<file path="config.mk">
export PLATFORM = asap7
export DESIGN_NAME = pe_psum_accumulator
export DESIGN_NICKNAME = d
export VERILOG_FILES = /design/src/rtl/esn_pe_pkg.sv /design/src/rtl/psum_adder_tree.sv /design/src/rtl/pe_psum_accumulator.sv
export SDC_FILE = /design/constraint.sdc
export NUM_CORES = 1
export LEC_CHECK = 0
export BUFFER_PORTS_ARGS = -buffer_cell BUFx2_ASAP7_75t_R
export CAP_MARGIN = 30
export CORE_UTILIZATION = 60
export CORNER = BC
export DETAILED_ROUTE_END_ITERATION = 12
export PLACE_DENSITY_LB_ADDON = 0.2
export SLEW_MARGIN = 30
export SYNTH_ARGS = -nofsm -noshare
export SYNTH_HDL_FRONTEND = slang
export SYNTH_HIERARCHICAL = 1
export SYNTH_MINIMUM_KEEP_SIZE = 0
export SYNTH_SLANG_ARGS = --single-unit
</file>
<file path="constraint.sdc">
# times in ps, capacitances in fF
create_clock -name clk -period 350 [get_ports clk]
set_input_delay 52.5 -clock clk [delete_from_list [all_inputs] [get_ports clk]]
set_output_delay 52.5 -clock clk [all_outputs]
set_load 1 [all_outputs]
</file>
<file path="src/rtl/esn_pe_pkg.sv">
// esn_pe_pkg: shared word formats, saturation limits and accumulator FSM states
package esn_pe_pkg;
    localparam int WWORD_LEN = 32;
    localparam int SWORD_LEN = 16;
    localparam int QFRAC_W = 21;
    localparam logic [WWORD_LEN-1:0] SAT_POS = 32'h7FFFFFFF;
    localparam logic [WWORD_LEN-1:0] SAT_NEG = 32'h80000000;
    typedef enum logic [1:0] {IDLE, ACCUM, DRAIN, HOLD} state_t;
endpackage

</file>
<file path="src/rtl/psum_adder_tree.sv">
// psum_adder_tree: registered pairwise reduction of NPSUM signed lanes with a matching valid pipe
module psum_adder_tree #(
    parameter int NPSUM = 8,
    parameter int WWORD_LEN = 32
) (
    input  logic                                        clk,
    input  logic                                        rst,
    input  logic                                        i_ce,
    input  logic                                        i_valid,
    input  logic [NPSUM*WWORD_LEN-1:0]                  i_psum,
    output logic                                        o_valid,
    output logic                                        o_busy,
    output logic signed [WWORD_LEN+$clog2(NPSUM)-1:0]   o_sum
);
    localparam int LVLS = $clog2(NPSUM);
    localparam int TW = WWORD_LEN + LVLS;
    logic signed [TW-1:0] w_leaf [NPSUM];
    logic signed [TW-1:0] r_node [NPSUM-1];
    logic [LVLS-1:0] r_vld;
    always_comb
        for (int k = 0; k < NPSUM; k++)
            w_leaf[k] = TW'(signed'(i_psum[k*WWORD_LEN +: WWORD_LEN]));
    // level l lives at r_node[NPSUM-(NPSUM>>l) +: NPSUM>>(l+1)]; the root is the last entry
    always_ff @(posedge clk)
        if (rst) begin
            r_node <= '{default: '0};
            r_vld <= '0;
        end else if (i_ce) begin
            r_vld <= {r_vld[LVLS-2:0], i_valid};
            for (int l = 0; l < LVLS; l++)
                for (int n = 0; n < (NPSUM >> (l + 1)); n++)
                    if (l == 0)
                        r_node[n] <= w_leaf[2*n] + w_leaf[2*n+1];
                    else
                        r_node[NPSUM-(NPSUM>>l)+n] <= r_node[NPSUM-2*(NPSUM>>l)+2*n]
                                                    + r_node[NPSUM-2*(NPSUM>>l)+2*n+1];
        end
    assign o_sum = r_node[NPSUM-2];
    assign o_valid = r_vld[LVLS-1];
    assign o_busy = |r_vld;
endmodule

</file>
<file path="src/rtl/pe_psum_accumulator.sv">
// pe_psum_accumulator: reduces PE partial-sum beats through an adder tree into one saturated Q10.21 output
module pe_psum_accumulator
    import esn_pe_pkg::*;
#(
    parameter int WWORD_LEN = 32,
    parameter int NPSUM = 8,
    parameter int ACC_LEN = 40,
    parameter int BEATS_W = 8
) (
    input  logic                         clk,
    input  logic                         rst,
    input  logic                         ce,
    input  logic                         start,
    input  logic [BEATS_W-1:0]           num_beats,
    input  logic                         in_valid,
    output logic                         in_ready,
    input  logic [NPSUM*WWORD_LEN-1:0]   PSUM,
    output logic                         out_valid,
    input  logic                         out_ready,
    output logic [WWORD_LEN-1:0]         Q,
    output logic                         sat,
    output logic                         busy,
    output logic                         start_err
);
    localparam int TW = WWORD_LEN + $clog2(NPSUM);
    state_t r_state;
    logic [BEATS_W-1:0] r_num, r_cnt;
    logic signed [ACC_LEN-1:0] r_acc;
    logic [WWORD_LEN-1:0] r_q;
    logic r_sat, r_out_valid, r_start_err;
    logic w_tree_valid, w_tree_busy, w_fit;
    logic signed [TW-1:0] w_tree_sum;
    logic [ACC_LEN-WWORD_LEN:0] w_hi;
    logic [WWORD_LEN-1:0] w_q;

    assign in_ready = ce && r_state == ACCUM;
    assign w_hi = r_acc[ACC_LEN-1:WWORD_LEN-1];
    assign w_fit = &w_hi || ~|w_hi;
    assign w_q = w_fit ? r_acc[WWORD_LEN-1:0] : r_acc[ACC_LEN-1] ? SAT_NEG : SAT_POS;

    psum_adder_tree #(.NPSUM(NPSUM), .WWORD_LEN(WWORD_LEN)) u_tree (
        .clk     (clk),
        .rst     (rst),
        .i_ce    (ce),
        .i_valid (in_valid && in_ready),
        .i_psum  (PSUM),
        .o_valid (w_tree_valid),
        .o_busy  (w_tree_busy),
        .o_sum   (w_tree_sum)
    );

    always_ff @(posedge clk)
        if (rst) begin
            r_state <= IDLE;
            r_num <= '0;
            r_cnt <= '0;
            r_acc <= '0;
            r_q <= '0;
            r_sat <= 1'b0;
            r_out_valid <= 1'b0;
            r_start_err <= 1'b0;
        end else if (ce) begin
            r_start_err <= start && (r_state != IDLE || num_beats == '0);
            if (w_tree_valid)
                r_acc <= r_acc + ACC_LEN'(w_tree_sum);
            case (r_state)
                IDLE:
                    if (start && num_beats != '0) begin
                        r_num <= num_beats;
                        r_cnt <= '0;
                        r_acc <= '0;
                        r_state <= ACCUM;
                    end
                ACCUM:
                    if (in_valid) begin
                        r_cnt <= r_cnt + 1'b1;
                        if (r_cnt + 1'b1 == r_num)
                            r_state <= DRAIN;
                    end
                // the tree is empty only once the last beat has been folded into r_acc
                DRAIN:
                    if (!w_tree_busy) begin
                        r_q <= w_q;
                        r_sat <= !w_fit;
                        r_out_valid <= 1'b1;
                        r_state <= HOLD;
                    end
                HOLD:
                    if (out_ready) begin
                        r_out_valid <= 1'b0;
                        r_state <= IDLE;
                    end
            endcase
        end

    assign Q = r_q;
    assign sat = r_sat;
    assign out_valid = r_out_valid;
    assign busy = r_state != IDLE;
    assign start_err = r_start_err;
endmodule

</file>
==> metrics.md, run 1 <==
| Metric | Value |
|---|---|
| Clock slew at reported path FFs | 14 ps |
| Most instantiated cells after synthesis | AND2x2, DFFHQNx1, NAND2x1, XOR2x2, AO21x1 |
| Worst skew pair latency | 71 ps |
| Clock Sinks | 331 |
| First-iteration detailed-routing DRC count | 819 |
| Peak supply drop | 4790 µV |
| Hold Fails Final Rpt | 0 |
| H-tree depth | 1 |
| GPL Wtd Cong | 0.593 |
| Most frequent cell after synthesis | AND2x2 |
| Tcrit/Tclk final | 93.0% |
| Peak Freq | 3070 MHz |
| Vias in the first global route | 31400 |
| WL M2 | 4.09 mm |
| Synth Warn # | 33 |
| Status | complete, no violations |
| Post-DR vias/cell | 8.24 |
| Setup CP Type | register to register |
| Synth async-reset ratio | 0% |
| DR vias | 35300 |
| Port Buf Inserts | 306 |
| Post-Synthesis Cell Area | 481 µm² |
| Chip height | 30.3 µm |
| Reg2reg start | r_acc[0]$_SDFFE_PP0P_ |
| CTS tree | built |
| LEAKAGE | 363 nW |
| CTS resizes | 0 |
| Crit. End Element | register |
| Gr ovfl total | 0 |
| Largest net degree at the start of global routing | 83 |
| First-pass GRT wire length | 15.4 mm |
| Root buffer selected by CTS | BUFx8 |
| Synth area leaders | DFFHQNx1, XOR2x2, OA211x2 |
| Synthesized net count | 4132 |
| Row count | 104 |
| Post-synthesis register bit count | 331 |
| Max_cap viols | 0 |
| Hold Crit Start | num_beats[2] |
| CTS max path bufs | 3 |
| Tightest Pin Transition | 146 ps |
| Post-synth top area cell | DFFHQNx1 |
| M3 routed WL | 4.63 mm |
| Fin nets | 4300 |
| Routed WL | 9.74 mm |
| M4 WL | 809 µm |
| Die area | 919 µm² |
| Post-DRT Antenna Nets | 0 |
| Relative slew margins | 54.4% |
| Netlist cell types | 54 |
| Post-CTS Setup Repair Bufs | 0 |
| Critical Path RT | 410 ps |
| Area Growth Syn to Fin | 5.63% |
| Hold WS | 5.67 ps |
| Syn Inst Count | 3848 |
| Hold Path Class | input pin to register |
| Fin Setup TNS | 0 ps |
| Crit path launch type | register |
| Hpwl dp | 7.87 mm |
| Proportion of layout cells with a drive suffix above 1 | 52.4% |
| Crit path max fanout | 4 |
| Drt drc | 0 |
| Share of the synthesized area in the top cell type | 20.1% |
| Register area share after synthesis | 20.1% |
| Unrepaired setup endpoints after global routing | false |
| Initial Utilization | 60.7% |
| Diode count | 0 |
| Final setup fails | 0 |
| CP arrival | 385 ps |
| CTS Buf Count | 19 |
| Core area | 793 µm² |
| Drt first pass iters | 4 |
| Horiz. Die Dim | 30.3 µm |
| Cell Pwr Density | 9720 nW/µm² |
| Syn avg cell area | 0.125 µm² |
| Ys flop type | DFFHQNx1 |
| Slew Limit Fails | 0 |
| Hold-fix buffers, CTS | 6 |
| Critical Path Start | r_acc[0]$_SDFFE_PP0P_ |
| Ports | 307 |
| Overall routing resource usage | 12.2% |
| DR WL/cell | 2.27 µm |
| Min Tclk post-route | 326 ps |
| Clock Skews | 9.40 ps |
==> metal layers <==
layer  vias up  global-route usage [%]  part of all wire (%)
M4         171                    2.10                   8.3
M1       14000                       -                     -
M2       19400                    31.2                    42
M3        1711                    24.3                    47
M6           0                       0                 0.021
M7           -                       0                     0
M5           2                    1.67                   2.2
==> final timing paths <==
kind | slack [ps] | endpoint | depth (start not counted)
setup / recovery | 24 | r_acc[30]$_SDFFE_PP0P_ | 13
hold / removal | 6 | r_num[2]$_SDFFE_PP0P_ | 2
setup reg to reg | 24 | r_acc[30]$_SDFFE_PP0P_ | 13
hold reg to reg | 40 | Q[15]$_SDFFE_PP0P_ | 1
==> metrics by stage <==
| stage | power [mW] | cells | setup slack (ps) | utilization (%) | instance area [µm²] |
|---|---|---|---|---|---|
| after floorplan | 3.64 | 3848 | 30.8 | - | 481 |
| after global placement | 3.91 | 4250 | 23.8 | 63.1 | 500 |
| after detailed placement | 3.92 | 4250 | 23.2 | 63.1 | 500 |
| after CTS | 4.94 | 4288 | 23.0 | 64.1 | 508 |
| after global routing | 5.07 | 4288 | 12.3 | 64.1 | 508 |
| final | 4.94 | 4288 | 24.4 | 64.1 | 508 |
==> cells by family after synthesis <==
group | count (synthesis) | synth area share (%)
adder cells (fa/ha/maj) | 212 | 6.00
AO/OA/AOI/OAI | 1193 | 29.6
XOR/XNOR | 501 | 16.8
AND/OR/NAND/NOR | 1180 | 22.3
flip-flops | 331 | 20.1
buffers and inverters | 431 | 5.22
==> layout by cell type, fill, tap and decap left out, drive strengths merged, types with 22 or more instances in the layout <==
master	n
XNOR2	205
OA22	27
OR4	34
AND4	90
BUF	377
OA211	262
OA21	186
XOR2	296
AO32	22
AOI21	106
OAI21	53
OR3	100
MAJ	198
AOI211	63
NAND2	299
OR2	148
AO221	70
DFFHQN	331
AND3	87
AND2	342
AO21	290
OAI22	23
NOR2	39
INV	231
==> final cells by class <==
cell class | instances | area (µm²)
multi-input cells | 3086 | 359
repair buffers | 350 | 26.9
clock buffers | 27 | 6.53
fillers | 4497 | 285
clock inverters | 5 | 0.991
inverters | 228 | 10.1
well taps | 261 | 7.61
flip-flops and latches | 331 | 96.5
==> critical path: stages (launching register included) <==
cell and delay, ps:
DFFHQNx1 42, INVx1 14, AND2x2 18, FAx1 17, INVx1 13, MAJx2 23
AOI211x1 24, NOR3x1 23, AO211x2 32, AO31x2 20, AO21x2 21, XOR2x1 20
AND5x1 31, AO221x2 17
==> where the power goes <==
part	switching (mW)	internal, mW	total, mW
clock network	0.527	0.526	1.05
logic	0.958	1.16	2.11
registers	0.188	1.58	1.77
==> flip-flops by register name, indices dropped and copies added, names as in the netlist <==
name / flops
r_cnt: 8
r_state: 2
u_tree/o_sum: 35
r_num: 8
r_acc: 40
Q: 32
sat: 1
start_err: 1
u_tree/r_node: 200
u_tree/r_vld: 3
out_valid: 1
Power figures use the tool's default switching activity.
==> run 2: changes to the inputs <==
--- a/config.mk
+++ b/config.mk
@@ -7,10 +7,9 @@
 export LEC_CHECK = 0
 export BUFFER_PORTS_ARGS = -buffer_cell BUFx2_ASAP7_75t_R
 export CAP_MARGIN = 30
-export CORE_UTILIZATION = 60
+export CORE_UTILIZATION = 29
 export CORNER = BC
 export DETAILED_ROUTE_END_ITERATION = 12
-export PLACE_DENSITY_LB_ADDON = 0.2
 export SLEW_MARGIN = 30
 export SYNTH_ARGS = -nofsm -noshare
 export SYNTH_HDL_FRONTEND = slang
==> metrics.md, run 2 (same netlist as run 1, synthesis figures left out) <==
| Metric | Value |
|---|---|
| Post-DRT Antenna Nets | 0 (unchanged) |
| Slew Limit Fails | 0 (unchanged) |
| Chip height | 42.7 µm (was 30.3 µm) |
| CP max stage cell | DFFHQNx1 (unchanged) |
| DR WL/cell | 2.56 µm (was 2.27 µm) |
| Critical Path RT | 411 ps (was 410 ps) |
| Crit path launch type | register (unchanged) |
| Proportion of layout cells with a drive suffix above 1 | 52.6% (was 52.4%) |
| CP arrival | 392 ps (was 385 ps) |
| Commonest non-fill, non-tap cell in the layout | AND2x2 (unchanged) |
| Clock slew at reported path FFs | 15 ps (was 14 ps) |
| Hold Crit Start | num_beats[4] (was num_beats[2]) |
| Core area | 1650 µm² (was 793 µm²) |
| WP buf/inv | 2 (unchanged) |
| CTS tree | built (unchanged) |
| Max FFs per register | 200 (unchanged) |
| Root buffer selected by CTS | BUFx8 (unchanged) |
| Post-CTS Setup Repair Bufs | 0 (unchanged) |
| Min Tclk post-route | 331 ps (was 326 ps) |
| Area Growth Syn to Fin | 6.95% (was 5.63%) |
| Overall routing resource usage | 7.17% (was 12.2%) |
| Clock Skews | 10.3 ps (was 9.40 ps) |
| Setup CP Type | register to register (unchanged) |
| Fin Setup TNS | 0 ps (unchanged) |
| Die area | 1830 µm² (was 919 µm²) |
| Largest net degree at the start of global routing | 81 (was 83) |
| Status | complete, no violations (unchanged) |
| Final setup margin | 19.2 ps (was 24.4 ps) |
| Fin nets | 4314 (was 4300) |
| WL M2 | 5.20 mm (was 4.09 mm) |
| Crit path max fanout | 4 (unchanged) |
| Relative slew margins | 57.7% (was 54.4%) |
| Ports | 307 (unchanged) |
| Post-DR vias/cell | 8.01 (was 8.24) |
| Port Buf Inserts | 306 (unchanged) |
| Clock Sinks | 331 (unchanged) |
| Tightest Pin Transition | 135 ps (was 146 ps) |
| CTS Buf Count | 21 (was 19) |
| Routed WL | 11.3 mm (was 9.74 mm) |
| Peak supply drop | 4450 µV (was 4790 µV) |
| DR vias | 35400 (was 35300) |
| Vias in the first global route | 31900 (was 31400) |
| Diode count | 0 (unchanged) |
| # fillers | 7576 (was 4497) |
| Hold WS | 10.8 ps (was 5.67 ps) |
| Reg with most FFs | u_tree/r_node (unchanged) |
| Cell Pwr Density | 10100 nW/µm² (was 9720 nW/µm²) |
| Horiz. Die Dim | 42.7 µm (was 30.3 µm) |
| Post-route core utilization | 31.2% (was 64.1%) |
| Initial Utilization | 29.2% (was 60.7%) |
| Dpl ws | 20.3 ps (was 23.2 ps) |
| Hold Fails Final Rpt | 0 (unchanged) |
| Critical Path Start | r_acc[0]$_SDFFE_PP0P_ (unchanged) |
| First-pass GRT wire length | 17.1 mm (was 15.4 mm) |
| Hpwl dp | 9.20 mm (was 7.87 mm) |
| Commonest non-fill, non-tap cells in the layout | AND2x2, DFFHQNx1, BUFx2 (unchanged) |
| M3 routed WL | 5.16 mm (was 4.63 mm) |
| Unrepaired setup endpoints after global routing | false (unchanged) |
| Hold Path Class | input pin to register (unchanged) |
| LEAKAGE | 366 nW (was 363 nW) |
| Final Power | 5.19 mW (was 4.94 mW) |
| Row count | 150 (was 104) |
| H-tree depth | 1 (unchanged) |
| Crit. End Element | register (unchanged) |
| First-iteration detailed-routing DRC count | 776 (was 819) |
| Drt drc | 0 (unchanged) |
| Crit path cell chain | INVx1 > AND2x2 > FAx1 > INVx1 > MAJx2 > AOI211x1 > NOR3x1 > AO211x2 > AO31x2 > AO21x2 > XOR2x1 > AND5x1 > AO221x2 (unchanged) |
| Drt first pass iters | 4 (unchanged) |
| Peak Freq | 3020 MHz (was 3070 MHz) |
| Max_cap viols | 0 (unchanged) |
| Reg2reg start | r_acc[0]$_SDFFE_PP0P_ (unchanged) |
| Crit path top cell by count | INVx1 (unchanged) |
| Crit-path max cell delay | 41 ps (was 42 ps) |
| M4 WL | 642 µm (was 809 µm) |
| Worst skew pair latency | 75 ps (was 71 ps) |
| Final setup fails | 0 (unchanged) |
| GPL Wtd Cong | 0.584 (was 0.593) |
| Gr ovfl total | 0 (unchanged) |
| CTS resizes | 0 (unchanged) |
| CTS max path bufs | 3 (unchanged) |
| Hold-fix buffers, CTS | 9 (was 6) |
| Tcrit/Tclk final | 94.5% (was 93.0%) |
| Critical path's top delay family | compound AO/OA/AOI/OAI gates (unchanged) |
[run 2: cell types whose count changed in the layout (fill, tap and decap cells not counted), sizes merged]
| cell | change |
|---|---|
| BUF | +14 |
| INV | +5 |
| CKINVDC | -2 |
[run 2: worst reg2reg max path: stages, from the launching register on]
cell and delay (ps):
DFFHQNx1 41, INVx1 14, AND2x2 18, FAx1 18, INVx1 13, MAJx2 23, AOI211x1 25, NOR3x1 23
AO211x2 32, AO31x2 21, AO21x2 22, XOR2x1 20, AND5x1 31, AO221x2 17
[run 2: stage by stage]
| stage | cell area (µm²) | std cells |
|---|---|---|
| 2_1_floorplan | 481 | 3848 |
| 3_3_place_gp | 504 | 4373 |
| 3_5_place_dp | 504 | 4373 |
| 4_1_cts | 514 | 4419 |
| 5_1_grt | 514 | 4420 |
| 6_report | 514 | 4420 |
[run 2: report_power, final]
part	total (mW)	switching [mW]	internal, mW
Sequential	1.77	0.189	1.59
Clock	1.27	0.573	0.699
Combinational	2.14	0.982	1.16
[run 2: worst paths after layout]
| kind | slack, ps | cells after the start | to |
|---|---|---|---|
| max | 19 | 13 | r_acc[30]$_SDFFE_PP0P_ |
| min | 11 | 3 | r_num[4]$_SDFFE_PP0P_ |
| max reg2reg | 19 | 13 | r_acc[30]$_SDFFE_PP0P_ |
| min reg2reg | 41 | 1 | Q[0]$_SDFFE_PP0P_ |
[run 2: area by class of cell]
type                            instances  area [µm²]  area share, %
Timing Repair Buffer                  362        28.2           5.49
Clock buffer                           29        8.38           1.63
Tap cell                              376        11.0           2.13
Sequential cell                       331        96.5           18.8
Clock inverter                          8       0.846          0.164
Multi-Input combinational cell       3086         359           69.9
Inverter                              228        10.1           1.96
[run 2: per-layer routing]
| metal | share of wire [%] | global-route usage, % |
|---|---|---|
| M7 | 0.14 | 0.255 |
| M3 | 46 | 13.7 |
| M4 | 5.7 | 0.979 |
| M2 | 46 | 18.8 |
| M5 | 2.3 | 0.924 |
| M6 | 0.18 | 0.336 |
==> run 3: changes to the inputs <==
--- a/config.mk
+++ b/config.mk
@@ -10,6 +10,7 @@
 export CORE_UTILIZATION = 29
 export CORNER = BC
 export DETAILED_ROUTE_END_ITERATION = 12
+export REMOVE_ABC_BUFFERS = 1
 export SLEW_MARGIN = 30
 export SYNTH_ARGS = -nofsm -noshare
 export SYNTH_HDL_FRONTEND = slang
==> constraint.sdc (replaced) <==
# times in ps, capacitances in fF
create_clock -name clk -period 330 [get_ports clk]
set_input_delay 49.5 -clock clk [delete_from_list [all_inputs] [get_ports clk]]
set_output_delay 49.5 -clock clk [all_outputs]
set_load 1 [all_outputs]
==> metrics.md, run 3 (same netlist as run 1, synthesis figures left out) <==
| Metric | Value |
|---|---|
| Status | complete, no violations (unchanged) |
| Area post-placement | 506 µm² (was 504 µm²) |
| Final Power | 5.44 mW (was 5.19 mW) |
| Proportion of layout cells with a drive suffix above 1 | 52.9% (was 52.6%) |
| CTS tree | built (unchanged) |
| Drt first pass iters | 4 (unchanged) |
| Row count | 150 (unchanged) |
| Core area | 1650 µm² (unchanged) |
| Fin Setup TNS | 0 ps (unchanged) |
| Drt drc | 0 (unchanged) |
| CTS max path bufs | 3 (unchanged) |
| M3 routed WL | 5.48 mm (was 5.16 mm) |
| Tcrit/Tclk final | 95.4% (was 94.5%) |
| Die area | 1830 µm² (unchanged) |
| LEAKAGE | 368 nW (was 366 nW) |
| Sw Share | 34.2% (was 33.6%) |
| Slew Limit Fails | 0 (unchanged) |
| Gr ovfl total | 0 (unchanged) |
| First-pass GRT wire length | 17.1 mm (about the same) |
| Worst skew pair latency | 77 ps (was 75 ps) |
| Clock Skews | 11.2 ps (was 10.3 ps) |
| Peak supply drop | 5320 µV (was 4450 µV) |
| Max_cap viols | 0 (unchanged) |
| CTS Buf Count | 21 (unchanged) |
| Relative slew margins | 39.4% (was 57.7%) |
| Hold WS | 7.36 ps (was 10.8 ps) |
| Critical Path Start | u_tree/r_node[176]$_SDFFE_PP0P_ (was r_acc[0]$_SDFFE_PP0P_) |
| Port Buf Inserts | 306 (unchanged) |
| Tightest Pin Transition | 194 ps (was 135 ps) |
| Critical Path RT | 394 ps (was 411 ps) |
| Largest net degree at the start of global routing | 75 (was 81) |
| GPL Wtd Cong | 0.584 (about the same) |
| Critical path's top delay family | adder cells (was compound AO/OA/AOI/OAI gates) |
| Routed WL | 11.4 mm (was 11.3 mm) |
| Unrepaired setup endpoints after global routing | true (was false) |
| # fillers | 7637 (was 7576) |
| Hold Crit Start | num_beats[1] (was num_beats[4]) |
| Commonest non-fill, non-tap cells in the layout | AND2x2, DFFHQNx1, BUFx2 (unchanged) |
| Crit path launch type | register (unchanged) |
| H-tree depth | 1 (unchanged) |
| CP max stage cell | DFFHQNx1 (unchanged) |
| WL M2 | 4.83 mm (was 5.20 mm) |
| Net load switching power | 1.86 mW (was 1.74 mW) |
| Min Tclk post-route | 315 ps (was 331 ps) |
| Area Growth Syn to Fin | 7.16% (was 6.95%) |
| Reg with most FFs | u_tree/r_node (unchanged) |
| Hpwl dp | 9.38 mm (was 9.20 mm) |
| Peak Freq | 3170 MHz (was 3020 MHz) |
| M4 WL | 656 µm (was 642 µm) |
| Setup CP Type | register to register (unchanged) |
| Post-DRT Antenna Nets | 0 (unchanged) |
| Overall routing resource usage | 7.19% (was 7.17%) |
| Cell Pwr Density | 10500 nW/µm² (was 10100 nW/µm²) |
| Clock power frac | 23.5% (was 24.5%) |
| Initial Utilization | 29.2% (unchanged) |
| Final Cell Area | 515 µm² (was 514 µm²) |
| Max FFs per register | 200 (unchanged) |
| Crit path top cell by count | NAND2x1 (was INVx1) |
| Internal power | 3.58 mW (was 3.44 mW) |
| Root buffer selected by CTS | BUFx8 (unchanged) |
| Final setup fails | 0 (unchanged) |
| Placed insts | 4394 (was 4373) |
| Crit path cell chain | INVx2 > FAx1 > MAJx2 > MAJx2 > OR3x1 > AO21x1 > NAND2x1 > AOI211x1 > OR3x1 > NAND2x1 > FAx1 > NAND2x1 > OA211x2 (was INVx1 > AND2x2 > FAx1 > INVx1 > MAJx2 > AOI211x1 > NOR3x1 > AO211x2 > AO31x2 > AO21x2 > XOR2x1 > AND5x1 > AO221x2) |
| Diode count | 0 (unchanged) |
| Horiz. Die Dim | 42.7 µm (unchanged) |
| Hold Path Class | input pin to register (unchanged) |
| Vias in the first global route | 32400 (was 31900) |
| Combinational share of power | 42.3% (was 41.3%) |
| First-iteration detailed-routing DRC count | 742 (was 776) |
| Commonest non-fill, non-tap cell in the layout | AND2x2 (unchanged) |
| DR WL/cell | 2.56 µm (about the same) |
| Crit. End Element | register (unchanged) |
| Fin nets | 4337 (was 4314) |
| Post-DR vias/cell | 7.96 (was 8.01) |
| WP buf/inv | 1 (was 2) |
| Sequential Power Share | 34.3% (was 34.2%) |
| Chip height | 42.7 µm (unchanged) |
| Reg2reg start | u_tree/r_node[176]$_SDFFE_PP0P_ (was r_acc[0]$_SDFFE_PP0P_) |
| CP arrival | 379 ps (was 392 ps) |
| Non-Filler Instances | 4444 (was 4420) |
| Clock slew at reported path FFs | 15 ps (about the same) |
| Crit-path max cell delay | 41 ps (about the same) |
| Hold Fails Final Rpt | 0 (unchanged) |
| Crit path max fanout | 3 (was 4) |
| DR vias | 35400 (about the same) |
| Clock Sinks | 331 (unchanged) |
| Ports | 307 (unchanged) |
-- run 3: cell types whose count changed in the layout (fill, tap and decap cells not counted), sizes merged --
cell / change
INV: +2
CKINVDC: +1
BUF: +21
-- run 3: per-layer routing --
metal / track usage, % / share of wire (%) / up-vias
M1: - / - / 14100
M2: 17.4 / 42 / 19700
M3: 14.8 / 48 / 1312
M4: 1.19 / 5.8 / 262
M5: 1.48 / 3.5 / 4
M6: 0 / 0 / 4
M7: 0 / 0.026 / -
-- run 3: repair_timing --
item / in CTS / in global routing
setup buffers: 0 / 3
setup endpoints to repair: 0 / 1
gates resized for setup: 0 / 2
hold buffers: 9 / 0
hold endpoints to repair: 12 / 0
-- run 3: final timing paths --
kind                                                         to  slack [ps]  cells past startpoint
worst max-delay path            u_tree/r_node[102]$_SDFFE_PP0P_          15                     13
worst min-delay path                      r_num[1]$_SDFFE_PP0P_           7                      3
worst max register to register  u_tree/r_node[102]$_SDFFE_PP0P_          15                     13
worst min register to register               Q[26]$_SDFFE_PP0P_          40                      1
-- run 3: worst min-delay path: stages --
cell and delay (ps):
BUFx2 11, BUFx2 13, OA211x2 21
-- run 3: power by group through the flow --
stage	Clock, mW	Combinational [mW]	Sequential [mW]
final	1.28	2.30	1.86
after global routing	1.34	2.39	1.88
after CTS	1.29	2.30	1.87
after detailed placement	0	2.30	1.92
after global placement	0	2.29	1.91
after floorplan	0	2.00	1.89
-- run 3: per-stage QoR --
| step | utilization (%) | worst slack (ps) |
|---|---|---|
| after floorplan | - | -593 |
| after global placement | 30.7 | 6.20 |
| after detailed placement | 30.7 | 6.50 |
| after CTS | 31.3 | 6.84 |
| after global routing | 31.3 | -0.738 |
| final | 31.3 | 15.0 |
-- run 3: area by class of cell --
type                            instances  area (µm²)  area share, %
Multi-Input combinational cell       3086         359           69.7
Sequential cell                       331        96.5           18.7
Timing Repair Buffer                  385        29.7           5.76
Tap cell                              376        11.0           2.13
Inverter                              228        10.1           1.96
Clock buffer                           27        7.35           1.43
Clock inverter                         11        1.40          0.272
